--- config.mk ---
export PLATFORM = asap7
export DESIGN_NAME = calc_key_fsm_flat
export DESIGN_NICKNAME = d
export VERILOG_FILES = /design/src/rtl/calc_key_fsm_if.sv /design/src/rtl/calc_key_fsm.sv /design/src/flat_wrapper.sv
export SDC_FILE = /design/constraint.sdc
export NUM_CORES = 1
export LEC_CHECK = 0
export ABC_CLOCK_PERIOD_IN_PS = 2200
export BUFFER_PORTS_ARGS = -buffer_cell BUFx2_ASAP7_75t_R
export CAP_MARGIN = 20
export CORE_ASPECT_RATIO = 2
export CORE_MARGIN = 1
export CORE_UTILIZATION = 43
export CORNER = TC
export DETAILED_ROUTE_END_ITERATION = 6
export PLACE_DENSITY = 0.66
export SLEW_MARGIN = 20
export SYNTH_ARGS = -nofsm -noshare
export SYNTH_HDL_FRONTEND = slang
export SYNTH_SLANG_ARGS = --single-unit
--- constraint.sdc ---
# times in ps, capacitances in fF
create_clock -name clk -period 2200 [get_ports clk]
set_input_delay 220 -clock clk [delete_from_list [all_inputs] [get_ports clk]]
set_output_delay 220 -clock clk [all_outputs]
set_load 1 [all_outputs]
--- src/rtl/calc_key_fsm_if.sv ---
// Keypad-to-display bus for calc_key_fsm: scanner strobe/code in, result status out.
// rem_value exists only when CALC_REM_EN is defined.
interface calc_key_fsm_if #(
   parameter int OPW  = 14,
   parameter int RESW = 28
);
   logic            flag;
   logic [4:0]      real_number;
   logic [RESW-1:0] disp_value;
   logic            disp_neg;
   logic            err;
   logic            busy;
`ifdef CALC_REM_EN
   logic [OPW-1:0]  rem_value;
`endif

   modport master (
      output flag, real_number,
      input  disp_value, disp_neg, err, busy
`ifdef CALC_REM_EN
      , input rem_value
`endif
   );

   modport slave (
      input  flag, real_number,
      output disp_value, disp_neg, err, busy
`ifdef CALC_REM_EN
      , output rem_value
`endif
   );
endinterface

--- src/rtl/calc_key_fsm.sv ---
// Four-function decimal calculator core fed by a keypad scanner; divide is a restoring divider.
// Optional macro CALC_REM_EN adds the rem_value output (divider remainder).
module calc_key_fsm #(
   parameter int DIGITS = 4,
   parameter int OPW    = 14,
   parameter int RESW   = 28
) (
   input logic           clk,
   input logic           rst,
   calc_key_fsm_if.slave bus
);
   localparam int CW  = $clog2(DIGITS + 1);
   localparam int DCW = $clog2(OPW);
   localparam logic [CW-1:0]   CNT_MAX = CW'(DIGITS);
   localparam logic [DCW-1:0]  DIV_END = DCW'(OPW - 1);
   localparam logic [RESW-1:0] MAXV    = RESW'(10**DIGITS - 1);

   typedef enum logic [2:0] {ENTER_A, OP_WAIT, ENTER_B, DIV, RESULT, ERROR} state_t;
   typedef enum logic [1:0] {OP_ADD, OP_SUB, OP_MUL, OP_DIV} op_t;

   state_t          r_state, w_state_n;
   op_t             r_op, w_op_n, w_kop;
   logic            r_flag_d;
   logic [OPW-1:0]  r_a, w_a_n, r_b, w_b_n, r_rem, w_rem_n, r_quo, w_quo_n;
   logic [CW-1:0]   r_cnt, w_cnt_n;
   logic [DCW-1:0]  r_dcnt, w_dcnt_n;
   logic [RESW-1:0] r_disp, w_disp_n;
   logic            r_neg, w_neg_n, r_chain, w_chain_n;
`ifdef CALC_REM_EN
   logic [OPW-1:0]  r_remv, w_remv_n;
`endif

   logic           w_evt, w_digit, w_opkey, w_eq, w_clr, w_chain_ok;
   logic [3:0]     w_key;
   logic [OPW-1:0] w_acc_a, w_acc_b, w_rem_step, w_quo_step;
   logic [OPW:0]   w_shift, w_trial;

   assign w_evt      = bus.flag & ~r_flag_d & ~bus.real_number[4];
   assign w_key      = bus.real_number[3:0];
   assign w_digit    = w_evt & (w_key <= 4'd9);
   assign w_opkey    = w_evt & (w_key >= 4'd10) & (w_key <= 4'd13);
   assign w_eq       = w_evt & (w_key == 4'd14);
   assign w_clr      = w_evt & (w_key == 4'd15);
   assign w_acc_a    = r_a * OPW'(10) + OPW'(w_key);
   assign w_acc_b    = r_b * OPW'(10) + OPW'(w_key);
   assign w_chain_ok = ~r_neg & (r_disp <= MAXV);

   // Restoring step: shift next dividend bit into the partial remainder, keep it if B fits.
   assign w_shift    = {r_rem, r_quo[OPW-1]};
   assign w_trial    = w_shift - {1'b0, r_b};
   assign w_rem_step = w_trial[OPW] ? w_shift[OPW-1:0] : w_trial[OPW-1:0];
   assign w_quo_step = {r_quo[OPW-2:0], ~w_trial[OPW]};

   // Operator codes 10..13 decode uniquely from their low two bits.
   always_comb begin
      unique case (w_key[1:0])
         2'b10:   w_kop = OP_ADD;
         2'b11:   w_kop = OP_SUB;
         2'b00:   w_kop = OP_MUL;
         default: w_kop = OP_DIV;
      endcase
   end

   always_ff @(posedge clk or posedge rst) begin
      if (rst) begin
         r_state  <= ENTER_A;
         r_op     <= OP_ADD;
         r_flag_d <= 1'b0;
         r_a      <= '0;
         r_b      <= '0;
         r_rem    <= '0;
         r_quo    <= '0;
         r_cnt    <= '0;
         r_dcnt   <= '0;
         r_disp   <= '0;
         r_neg    <= 1'b0;
         r_chain  <= 1'b0;
`ifdef CALC_REM_EN
         r_remv   <= '0;
`endif
      end else begin
         r_state  <= w_state_n;
         r_op     <= w_op_n;
         r_flag_d <= bus.flag;
         r_a      <= w_a_n;
         r_b      <= w_b_n;
         r_rem    <= w_rem_n;
         r_quo    <= w_quo_n;
         r_cnt    <= w_cnt_n;
         r_dcnt   <= w_dcnt_n;
         r_disp   <= w_disp_n;
         r_neg    <= w_neg_n;
         r_chain  <= w_chain_n;
`ifdef CALC_REM_EN
         r_remv   <= w_remv_n;
`endif
      end
   end

   always_comb begin
      w_state_n = r_state;
      w_op_n    = r_op;
      w_a_n     = r_a;
      w_b_n     = r_b;
      w_rem_n   = r_rem;
      w_quo_n   = r_quo;
      w_cnt_n   = r_cnt;
      w_dcnt_n  = r_dcnt;
      w_disp_n  = r_disp;
      w_neg_n   = r_neg;
      w_chain_n = r_chain;
`ifdef CALC_REM_EN
      w_remv_n  = r_remv;
`endif
      if (w_clr) begin
         w_state_n = ENTER_A;
         w_op_n    = OP_ADD;
         w_a_n     = '0;
         w_b_n     = '0;
         w_rem_n   = '0;
         w_quo_n   = '0;
         w_cnt_n   = '0;
         w_dcnt_n  = '0;
         w_disp_n  = '0;
         w_neg_n   = 1'b0;
         w_chain_n = 1'b0;
`ifdef CALC_REM_EN
         w_remv_n  = '0;
`endif
      end else begin
         unique case (r_state)
            ENTER_A: begin
               if (w_digit && r_cnt != CNT_MAX) begin
                  w_a_n    = w_acc_a;
                  w_cnt_n  = r_cnt + 1'b1;
                  w_disp_n = RESW'(w_acc_a);
               end else if (w_opkey) begin
                  w_op_n    = w_kop;
                  w_cnt_n   = '0;
                  w_state_n = OP_WAIT;
               end
            end
            OP_WAIT: begin
               if (w_opkey) begin
                  w_op_n = w_kop;
               end else if (w_digit) begin
                  w_b_n     = OPW'(w_key);
                  w_cnt_n   = CW'(1);
                  w_disp_n  = RESW'(w_key);
                  w_state_n = ENTER_B;
               end
            end
            ENTER_B: begin
               if (w_digit) begin
                  if (r_cnt != CNT_MAX) begin
                     w_b_n    = w_acc_b;
                     w_cnt_n  = r_cnt + 1'b1;
                     w_disp_n = RESW'(w_acc_b);
                  end
               end else if (w_eq || w_opkey) begin
                  w_chain_n = w_opkey;
                  if (w_opkey) w_op_n = w_kop;
`ifdef CALC_REM_EN
                  w_remv_n  = '0;
`endif
                  w_neg_n   = 1'b0;
                  w_state_n = RESULT;
                  unique case (r_op)
                     OP_ADD: w_disp_n = RESW'(r_a) + RESW'(r_b);
                     OP_SUB: begin
                        w_neg_n  = (r_a < r_b);
                        w_disp_n = (r_a >= r_b) ? RESW'(r_a - r_b) : RESW'(r_b - r_a);
                     end
                     OP_MUL: w_disp_n = RESW'(r_a) * RESW'(r_b);
                     default: begin
                        if (r_b == '0) begin
                           w_state_n = ERROR;
                        end else begin
                           w_rem_n   = '0;
                           w_quo_n   = r_a;
                           w_dcnt_n  = '0;
                           w_state_n = DIV;
                        end
                     end
                  endcase
               end
            end
            DIV: begin
               w_rem_n  = w_rem_step;
               w_quo_n  = w_quo_step;
               w_dcnt_n = r_dcnt + 1'b1;
               if (r_dcnt == DIV_END) begin
                  w_disp_n  = RESW'(w_quo_step);
                  w_state_n = RESULT;
`ifdef CALC_REM_EN
                  w_remv_n  = w_rem_step;
`endif
               end
            end
            RESULT: begin
               // A pending operator-triggered chain resolves before any new key is considered.
               if (r_chain || w_opkey) begin
                  w_chain_n = 1'b0;
                  if (!r_chain) w_op_n = w_kop;
                  if (w_chain_ok) begin
                     w_a_n     = r_disp[OPW-1:0];
                     w_cnt_n   = '0;
                     w_state_n = OP_WAIT;
                  end else begin
                     w_state_n = ERROR;
                  end
               end else if (w_digit) begin
                  w_a_n     = OPW'(w_key);
                  w_cnt_n   = CW'(1);
                  w_disp_n  = RESW'(w_key);
                  w_neg_n   = 1'b0;
                  w_state_n = ENTER_A;
               end
            end
            default: ;
         endcase
      end
   end

   always_comb begin
      bus.busy       = (r_state == DIV);
      bus.err        = (r_state == ERROR);
      bus.disp_value = (r_state == ERROR) ? '0 : r_disp;
      bus.disp_neg   = (r_state == ERROR) ? 1'b0 : r_neg;
`ifdef CALC_REM_EN
      bus.rem_value  = (r_state == RESULT) ? r_remv : '0;
`endif
   end
endmodule

--- src/flat_wrapper.sv ---
// flat-port wrapper written by rule: the top's interface ports become plain ports
module calc_key_fsm_flat 
#(
   parameter int DIGITS = 4,
   parameter int OPW    = 14,
   parameter int RESW   = 28
)
  (clk, rst, bus_flag, bus_real_number, bus_disp_value, bus_disp_neg, bus_err, bus_busy);
  calc_key_fsm_if #(.OPW(OPW), .RESW(RESW)) bus_i ();
  input logic clk;
  input logic rst;
  input wire logic [$bits(bus_i.flag)-1:0] bus_flag;
  input wire logic [$bits(bus_i.real_number)-1:0] bus_real_number;
  output wire logic [$bits(bus_i.disp_value)-1:0] bus_disp_value;
  output wire logic [$bits(bus_i.disp_neg)-1:0] bus_disp_neg;
  output wire logic [$bits(bus_i.err)-1:0] bus_err;
  output wire logic [$bits(bus_i.busy)-1:0] bus_busy;
  assign bus_i.flag = bus_flag;
  assign bus_i.real_number = bus_real_number;
  assign bus_disp_value = bus_i.disp_value;
  assign bus_disp_neg = bus_i.disp_neg;
  assign bus_err = bus_i.err;
  assign bus_busy = bus_i.busy;
  calc_key_fsm #(.DIGITS(DIGITS), .OPW(OPW), .RESW(RESW)) u_core (.clk(clk), .rst(rst), .bus(bus_i));
endmodule
[After elaboration in Yosys (flattened, before gate mapping)]
Cells that the tools add are included.
Operators by class
  $mul: 3
  equal/unequal tests: 35
  order comparisons: 6
  bitwise logic cells: 12
  add/sub/neg operators: 8
  mux-type cells: 89
  reduce and logical (&&, ||, !) cells: 23
Operator list (number)
  two-way mux 28 bit: 11
  two-way mux 14 bit: 20
  one-hot mux 28 bit (5 select lines): 1
  one-hot mux 14 bit (2 select lines): 4
  one-hot mux 28 bit (3 select lines): 1
  two-way mux 3 bit: 22
  subtractor 14 x 14 -> 15 bit: 2
  adder 14 x 4 -> 14 bit: 2
  <= comparator 28 x 14 -> 1 bit, second input constant: 1
  multiplier 14 x 14 -> 28 bit: 1
  multiplier 14 x 3 -> 13 bit, second input constant: 2
  inequality test 3 x 1 -> 1 bit, second input constant: 9
  two-way mux 4 bit: 5
  adder 14 x 14 -> 15 bit: 1
  one-hot mux 3 bit (5 select lines): 1
  AND reduction 5 bit: 3
  subtractor 15 x 14 -> 15 bit: 1
  >= comparator 14 bit: 1
  zero test 14 bit: 1
  less-than comparator 14 bit: 1
  two-way mux 2 bit: 7
  equality test 4 bit, second input constant: 3
  inequality test 3 x 2 -> 1 bit, second input constant: 4
  inequality test 3 bit, second input constant: 4
  33 further kinds: 68
Word-level totals
  input port bits: 8
  bits in registers: 99
  output and inout bits: 31

[Longest topological paths before layout]
Gate-level depths: netlist (run 1).
  depth after elaboration: 10
  mapped depth: 29
  mapped depth without buffers: 27

[Least setup slack after synthesis (run 1)]
OpenSTA, ideal clock, no wires.
  kind: register to register
  start point: register u_core.r_a[1]
  end point: register u_core.r_disp[27]
  arrival time: 941.0 ps
  setup time: 8.7 ps
  period minus slack after synthesis: 949.7 ps
  cell stages (with the launch flop): 29
  required time: 2191.3 ps
  slack: 1250.3 ps
  cell sequence: DFFASRHQNx1 BUFx2 BUFx2 BUFx2 NOR2x1 XNOR2x2 XNOR2x2 FAx1 INVx1 FAx1 XNOR2x2 XNOR2x2 FAx1 INVx1 FAx1 INVx1 FAx1 INVx1 FAx1 OA22x2 AOI221x1 OR3x1 AO21x1 AO221x1 AO21x1 MAJx2 OA211x2 OA211x2 OR3x1
On the way
  word-level cells in the longest chain between the ends: 7
  elaborated cells between the ends (all ways): 10
  those cells by class: 2 x add/sub; 1 x mul; 1 x order compare; 6 x mux
Ends and longest elaborated chain
  start: declaration: RTL line calc_key_fsm.sv:24  | logic [OPW-1:0] r_a, w_a_n, r_b, w_b_n, r_rem, w_rem_n, r_quo, w_quo_n;
  start signal: assignment: RTL line calc_key_fsm.sv:85  | r_a <= w_a_n;
  branches (longest 2 deep; another with multiplier 14 x 14 -> 28 bit)
  one-hot mux 28 bit (3 select lines) *: RTL line calc_key_fsm.sv:168  | unique case (r_op)
  two-way mux 28 bit *: RTL line calc_key_fsm.sv:160  | end else if (w_eq || w_opkey) begin
  two-way mux 28 bit *: RTL line calc_key_fsm.sv:154  | if (w_digit) begin
  one-hot mux 28 bit (5 select lines) *: RTL line calc_key_fsm.sv:131  | unique case (r_state)
  two-way mux 28 bit *: RTL line calc_key_fsm.sv:115  | if (w_clr) begin
  end signal: assignment: RTL line calc_key_fsm.sv:91  | r_disp <= w_disp_n;
  end: declaration: RTL line calc_key_fsm.sv:27  | logic [RESW-1:0] r_disp, w_disp_n;
Mark *: on every way between the ends. The select of a mux whose other input is x is not followed.
A chain may end at the register's enable or synchronous reset.

[Worst setup path after layout (run 1)]
  start point: register u_core.r_b[9]
  end point: register u_core.r_disp[27]
On the way
  word-level cells in the longest chain between the ends: 7
  elaborated cells between the ends (all ways): 10
  those cells by class: 2 x add/sub; 1 x mul; 1 x order compare; 6 x mux
Ends and longest elaborated chain
  start: declaration: RTL line calc_key_fsm.sv:24
  start signal: assignment: RTL line calc_key_fsm.sv:86  | r_b <= w_b_n;
  branches (longest 2 deep; another with multiplier 14 x 14 -> 28 bit)
  one-hot mux 28 bit (3 select lines) *: RTL line calc_key_fsm.sv:168
  two-way mux 28 bit *: RTL line calc_key_fsm.sv:160
  two-way mux 28 bit *: RTL line calc_key_fsm.sv:154
  one-hot mux 28 bit (5 select lines) *: RTL line calc_key_fsm.sv:131
  two-way mux 28 bit *: RTL line calc_key_fsm.sv:115
Marked as above.

==> metrics.csv, run 1 <==
metric,value,unit
drtPass1Iterations,4,
synth.area.top_cells,"DFFASRHQNx1 (15%), FAx1 (13%), XNOR2x2 (9.5%), NOR2x1 (8.9%), INVx1 (5.4%)",
hpwl,5348,um
yosysTopAreaCell,DFFASRHQNx1,
worst_pin_slew,225.4,ps
crit_arrival,1072,ps
period_minus_slack,1012,ps
ys_warn_count,1,
slowest_stage,FAx1,
drive_gt1_frac,0.3011,
yosysUniqueCellTypes,51,
synth.top_cell.area_share,0.1489,
crit_top_cell,FAx1,
drt_iter0_markers,438,
fp.coreArea,580.5,sq um
r2r_setup_slack,1188,ps
fin_cells,2401,
cts.sinks,99,
critical-path-top-delay-family,adder cells,
critPathBufInv,4,
maxSlewViolCount,0,
grt_pass1_vias,18200,
fillCellCount,3051,
yosysSeqAreaShare,0.1489,
critPathRequiredTime,2260,ps
drt-m2-wl,1787,um
synthArstFlopShare,1.000,
finalSetupViolations,0,
syn2layout_area_growth,3.494,%
dp.cells,2386,
grt_pass1_wl,10140,um
n_antenna_cell,0,
outcome,finished clean,
post_drt_wl_per_cell,2.817,um
final_common_cell,INVx1,
startpoint_type,flip-flop,
place_ws,1198,ps
maxCapViolations,0,
cts_tree,done,
wl,6763,um
clock_skew,6.830,ps
tns,0,ps
hold_viol_final,0,
r2r-end,u_core.r_disp[27],
die_area,692.8,sq um
clock_path_buffers,2,
hold_class,flip-flop to flip-flop,
setup_slack,1188,ps
ios,39,
cp-endpoint,u_core.r_disp[27],
hold_buffers,0,
rr_worst_depth,21,
wl_m3,4171,um
synth_ff_type,DFFASRHQNx1,
cts_made_buffers,9,
cts_setup_buffers,0,
path_depth,21,
grt_start_max_net_pins,56,
fmax,988.3,MHz
die-width,19.12,um
drcViolationCount,0,
ant_nets,0,
cp-end-kind,flip-flop,
num_rows,126,
post_cts_resized,0,
dr_wl_m4,436,um
reg2reg_from,u_core.r_b[9],
htreeDepth,3,
cpPeakStageDelay,145,ps
start_util,0.4342,
ys_seq_elements,99,
slew_headroom,0.2958,
io_buffers,38,
path_max_fanout,21,
gp_congestion,0.6357,
layout_common_cells,"INVx1 (309), NOR2x1 (255), FAx1 (156)",
nets,2309,
synth_area_per_cell,0.1195,sq um
synthCells,2109,
rsz0062_at_grt,false,
final_util,0.4494,
clk_pin_slew,21,ps
regArea,37.53,sq um
dieHeight,36.24,um
clk_latency,65,ps
critPathKind,flip-flop to flip-flop,
syn_area,252.1,sq um
grt_overflow,0,
root_buffer,BUFx8,
path_cells,BUFx3 -> NOR2x1 -> XNOR2x2 -> XNOR2x2 -> FAx1 -> INVx1 -> FAx1 -> INVx1 -> FAx1 -> INVx1 -> FAx1 -> AOI211x1 -> OA211x2 -> AO21x1 -> AO32x1 -> AO221x1 -> AO21x1 -> MAJx2 -> OA211x2 -> OA211x2 -> OR3x1,
finalCritPeriodShare,0.4599,
multi_input_area,188.2,sq um
grt_usage,0.1190,
vias,18920,
viasPerCell,7.878,
crit_path_start,u_core.r_b[9],
-- logic make-up after synthesis --
kind of cell,count (synthesis),synth area share
other,1,0.0001735
AO/OA/AOI/OAI,470,0.2249
AND/OR/NAND/NOR,643,0.2299
adder cells (fa/ha/maj),209,0.1539
buffers and inverters,471,0.1042
XOR/XNOR,216,0.1380
flip-flops,99,0.1489
-- worst reg2reg max path: cells and delay by family, from the launching register on --
kind                       cells  stage delay (ps)
DFF                            1              115
xor gates and xnor gates       2               76
AOI/OAI and AO/OA              8              295
and+or+nand+nor                2               63
adders and majority gates      5              341
buffers and inverters          4              119
-- final cells by class --
| cell class | count | area share |
|---|---|---|
| clock inverter | 6 | 0.005645 |
| timing repair buffer | 76 | 0.02336 |
| multi-input combinational | 1538 | 0.7216 |
| tie | 99 | 0.01660 |
| sequential | 99 | 0.1439 |
| inverter | 322 | 0.05477 |
| clock buffer | 9 | 0.006036 |
| tap | 252 | 0.02817 |
-- sequential cells by signal, summed over array words and instances, names as in the netlist --
| register | count |
|---|---|
| u_core.r_flag_d | 1 |
| u_core.r_rem | 14 |
| u_core.r_neg | 1 |
| u_core.r_dcnt | 4 |
| u_core.r_state | 3 |
| u_core.r_b | 14 |
| u_core.r_disp | 28 |
| u_core.r_chain | 1 |
| u_core.r_cnt | 3 |
| u_core.r_a | 14 |
| u_core.r_op | 2 |
| u_core.r_quo | 14 |
-- synth_stat cells, types with 56 or more instances --
library cell,number
AND2x2,87
BUFx2,121
NAND2x1,78
OR2x2,59
DFFASRHQNx1,99
FAx1,156
NOR2x1,255
OAI22x1,65
XNOR2x2,150
AO21x1,120
AND3x1,60
INVx1,310
XOR2x2,56
-- how the worst min path moves through the flow --
stage / startpoint / depth (start not counted) / end
after detailed placement: u_core.r_quo[4] / 1 / u_core.r_quo[4]
after CTS: u_core.r_quo[12] / 1 / u_core.r_quo[12]
final: u_core.r_quo[12] / 1 / u_core.r_quo[12]
after global routing: u_core.r_quo[4] / 1 / u_core.r_quo[4]
after floorplan: u_core.r_quo[10] / 1 / u_core.r_quo[10]
after global placement: u_core.r_quo[11] / 1 / u_core.r_quo[11]
-- through the flow --
stage,cell area (sq um),hold slack [ps]
floorplan,256.3,57.81
global placement,257.8,61.59
detailed placement,257.8,61.27
CTS,260.9,61.55
global route,260.9,63.47
finish,260.9,61.80
-- routing by layer --
metal	global-route usage	share of wire	vias up
M7	0.0003194	0.00015	-
M6	0.0001828	0	2
M5	0.04627	0.054	2
M4	0.01394	0.064	177
M3	0.3056	0.62	1106
M2	0.1990	0.26	11060
M1	-	-	6565
Power of run 1 is left out: the tool's default activity adds up to more than one toggle a clock period on the data nets, which glitch-free logic cannot reach.
==> run 2: changes to the inputs <==
- ABC_CLOCK_PERIOD_IN_PS: 2200 -> 890
- PLACE_DENSITY: 0.66 -> 0.68
- clock period: 2200 -> 890 ps (I/O delays scaled with it)
==> metrics.csv, run 2 (synthesized netlist as in run 1, its figures left out) <==
metric,value,unit
slew_headroom,0.3702,
clock_skew,5.000,ps
dpl_cell_area,266.2,sq um
wl,7101,um
fillCellCount,2976,
htreeDepth,3,
die-width,19.12,um
root_buffer,BUFx8,
cp-end-kind,flip-flop,
gp_congestion,0.6909,
tns,-20.11,ps
setup_slack,-19.98,ps
num_rows,126,
drt_iter0_markers,382,
grt_overflow,0,
place_ws,-39.80,ps
grtUsagem2,0.2033,
grt_pass1_vias,18390,
hold_class,primary input to flip-flop,
clk_pin_slew,21,ps
nets,2447,
cts_tree,done,
grt_util_m3,0.3034,
layout_common_cells,"INVx1 (308), NOR2x1 (245), FAx1 (156)",
hold_viol_final,0,
design_area,275.6,sq um
clock_path_buffers,2,
drtPass1Iterations,4,
critPathKind,flip-flop to flip-flop,
multi_input_area,188.8,sq um
clk_latency,64,ps
grt_usage,0.1232,
die_area,692.8,sq um
drive_gt1_frac,0.3492,
largest-register,u_core.r_disp,
final_common_cell,INVx1,
grt_pass1_wl,10490,um
startpoint_type,flip-flop,
cts_made_buffers,9,
cts.sinks,99,
drcViolationCount,0,
finalSetupViolations,2,
hold_buffers,0,
ant_nets,0,
post_drt_wl_per_cell,2.796,um
maxSlewViolCount,0,
rsz0062_at_grt,true,
dieHeight,36.24,um
io_buffers,38,
largest_reg_flops,28,
start_util,0.4342,
n_antenna_cell,0,
outcome,finished with violations,
grt_start_max_net_pins,54,
syn2layout_area_growth,9.330,%
regArea,37.53,sq um
hpwl,5770,um
maxCapViolations,0,
path_max_fanout,3,
critPathRequiredTime,948,ps
viasPerCell,7.737,
crit_arrival,968,ps
final_util,0.4747,
grt_most_used_layer,M3,
period_minus_slack,910.0,ps
fp.coreArea,580.5,sq um
ios,39,
violations,setup timing,
worst_pin_slew,201.5,ps
vias,19650,
finalCritPeriodShare,1.022,
fmax,1099,MHz
use_m4,0.01547,
-- run 2: what timing repair did --
action | in CTS | in global routing
pin swaps | 22 | 18
setup buffers | 22 | 33
setup endpoints to repair | 4 | 3
gates resized for setup | 14 | 17
cloned | 0 | 2
-- run 2: path summary, 6_finish.rpt --
path                                 startpoint                end  slack [ps]  cells after the start
max in group asynchronous                   rst    u_core.r_rem[9]         666                      3
min in group asynchronous                   rst   u_core.r_quo[10]          54                      2
worst min-delay path                   bus_flag    u_core.r_flag_d          29                      1
worst max-delay path              u_core.r_b[4]  u_core.r_disp[27]         -20                     27
worst max register to register    u_core.r_b[4]  u_core.r_disp[27]         -20                     27
worst min register to register  u_core.r_quo[4]    u_core.r_quo[4]          62                      1
-- run 2: cell type report --
| class | count | share of cell area |
|---|---|---|
| Multi-Input combinational cell | 1538 | 0.6853 |
| Tie cell | 99 | 0.01571 |
| Clock buffer | 12 | 0.007248 |
| Timing Repair Buffer | 214 | 0.07449 |
| Tap cell | 252 | 0.02667 |
| Inverter | 322 | 0.05190 |
| Sequential cell | 99 | 0.1362 |
| Clock inverter | 4 | 0.002540 |
-- run 2: per-stage QoR --
step	std cells	hold WS (ps)
floorplan	2207	57.81
global placement	2467	61.55
detailed placement	2467	60.73
CTS	2505	25.60
global route	2540	24.62
finish	2540	29.06
-- run 2: worst max-delay path: stages (launching register included) --
cell,delay [ps]
DFFASRHQNx1,73
NOR2x2,21
XNOR2x2,32
XNOR2x2,38
FAx1,58
INVx1,35
FAx1,63
OR3x1,39
INVx2,11
OR2x2,22
FAx1,25
FAx1,29
INVx1,19
FAx1,23
INVx1,18
FAx1,30
INVx1,19
FAx1,40
OA22x2,38
AOI221x1,15
OR3x1,37
AO21x2,31
AO221x1,33
AO21x1,26
MAJx2,31
OA211x2,37
OA211x2,31
OR3x1,29
-- run 2: layer usage --
| metal | share of wire | up-vias | wire (um) |
|---|---|---|---|
| M3 | 0.59 | 1273 | 4224 |
| M2 | 0.26 | 11310 | 1849 |
| M6 | 0.00014 | 6 | 1 |
| M4 | 0.066 | 217 | 471 |
| M5 | 0.076 | 6 | 538 |
| M1 | - | 6841 | - |
| M7 | 0.0024 | - | 17 |
Power of run 2 is left out for the same reason.
==> run 3: changes to the inputs <==
- SETUP_SLACK_MARGIN: unset -> 15.0
==> metrics.csv, run 3 (synthesized netlist as in run 1, its figures left out) <==
metric,value,unit
violations,setup timing,
vias,19530,
drtPass1Iterations,4,
drcViolationCount,0,
ant_nets,0,
clk_pin_slew,22,ps
reg2reg_from,u_core.r_b[4],
io_buffers,38,
slew_headroom,0.3722,
largest_reg_flops,28,
die_area,692.8,sq um
rr_worst_depth,27,
regArea,37.53,sq um
critPathRequiredTime,948,ps
drt-m2-wl,1858,um
clock_path_buffers,2,
clock_skew,4.550,ps
hpwl,5770,um
wl_m3,4212,um
post_drt_wl_per_cell,2.790,um
critPathKind,flip-flop to flip-flop,
cts.sinks,99,
crit_path_start,u_core.r_b[4],
fmax,1104,MHz
crit_top_cell,FAx1,
grt_pass1_vias,18390,
root_buffer,BUFx8,
nets,2446,
maxSlewViolCount,0,
worst_pin_slew,200.9,ps
design_area,275.5,sq um
cp-endpoint,u_core.r_disp[27],
htreeDepth,3,
rsz0062_at_grt,true,
grt_start_max_net_pins,54,
dr_wl_m4,451,um
ios,39,
viasPerCell,7.693,
period_minus_slack,905.6,ps
startpoint_type,flip-flop,
syn2layout_area_growth,9.295,%
final_common_cell,INVx1,
finalCritPeriodShare,1.017,
grt_overflow,0,
critical-path-top-delay-family,adder cells,
grt_pass1_wl,10490,um
n_antenna_cell,0,
layout_common_cells,"INVx1 (308), NOR2x1 (245), FAx1 (156)",
dpl_cell_area,266.2,sq um
top_layer_used,M7,
crit_arrival,963,ps
path_max_fanout,3,
critPathBufInv,5,
gp_congestion,0.6909,
outcome,finished with violations,
cp-end-kind,flip-flop,
wl,7084,um
multi_input_area,188.8,sq um
cpPeakStageDelay,73,ps
die-width,19.12,um
r2r_setup_slack,-16,ps
fp.coreArea,580.5,sq um
largest-register,u_core.r_disp,
setup_slack,-15.57,ps
cts_tree,done,
finalSetupViolations,1,
hold_viol_final,0,
maxCapViolations,0,
grt_usage,0.1232,
tns,-15.57,ps
dieHeight,36.24,um
r2r-end,u_core.r_disp[27],
cts_made_buffers,9,
drive_gt1_frac,0.3489,
slowest_stage,DFFASRHQNx1,
hold_class,primary input to flip-flop,
clk_latency,63,ps
start_util,0.4342,
num_rows,126,
place_ws,-39.80,ps
drt_iter0_markers,378,
path_depth,27,
fillCellCount,2977,
==> run 3: changes by cell type in the layout (fill, tap and decap cells not counted) <==
cell	before	now
BUFx3	143	142
==> run 3: cell type report <==
type,count,share of cell area
Clock inverter,4,0.002540
Clock buffer,12,0.007251
Sequential cell,99,0.1362
Inverter,322,0.05192
Tap cell,252,0.02667
Timing Repair Buffer,213,0.07420
Tie cell,99,0.01572
Multi-Input combinational cell,1538,0.6855
==> run 3: metrics by stage <==
stage,std cells,util,hold slack [ps]
floorplan,2207,-,57.81
global placement,2467,0.4585,61.55
detailed placement,2467,0.4585,60.73
CTS,2505,0.4674,25.60
global route,2539,0.4746,24.62
finish,2539,0.4746,28.60
==> run 3: worst min path at each step <==
stage | slack, ps | from | endpoint | cells past startpoint
3_5_place_dp | 61 | u_core.r_quo[4] | u_core.r_quo[4] | 1
2_1_floorplan | 58 | u_core.r_quo[10] | u_core.r_quo[10] | 1
3_3_place_gp | 62 | u_core.r_quo[9] | u_core.r_quo[9] | 1
4_1_cts | 26 | bus_flag | u_core.r_flag_d | 1
5_1_grt | 25 | bus_flag | u_core.r_flag_d | 1
6_report | 29 | bus_flag | u_core.r_flag_d | 1
==> run 3: layer usage <==
| layer | up-vias | track usage |
|---|---|---|
| M1 | 6841 | - |
| M2 | 11220 | 0.2033 |
| M3 | 1233 | 0.3034 |
| M4 | 229 | 0.01547 |
| M5 | 6 | 0.06638 |
| M6 | 6 | 0.0001828 |
| M7 | - | 0.002156 |
==> run 3: timing repair <==
action                                  in CTS  in global routing
endpoints found under the setup margin       7                  6
pin swaps                                   22                 22
hold buffers                                 0                  0
setup buffers                               22                 34
gates cloned                                 0                  2
resized for setup                           14                 17
Power of run 3 is left out for the same reason.
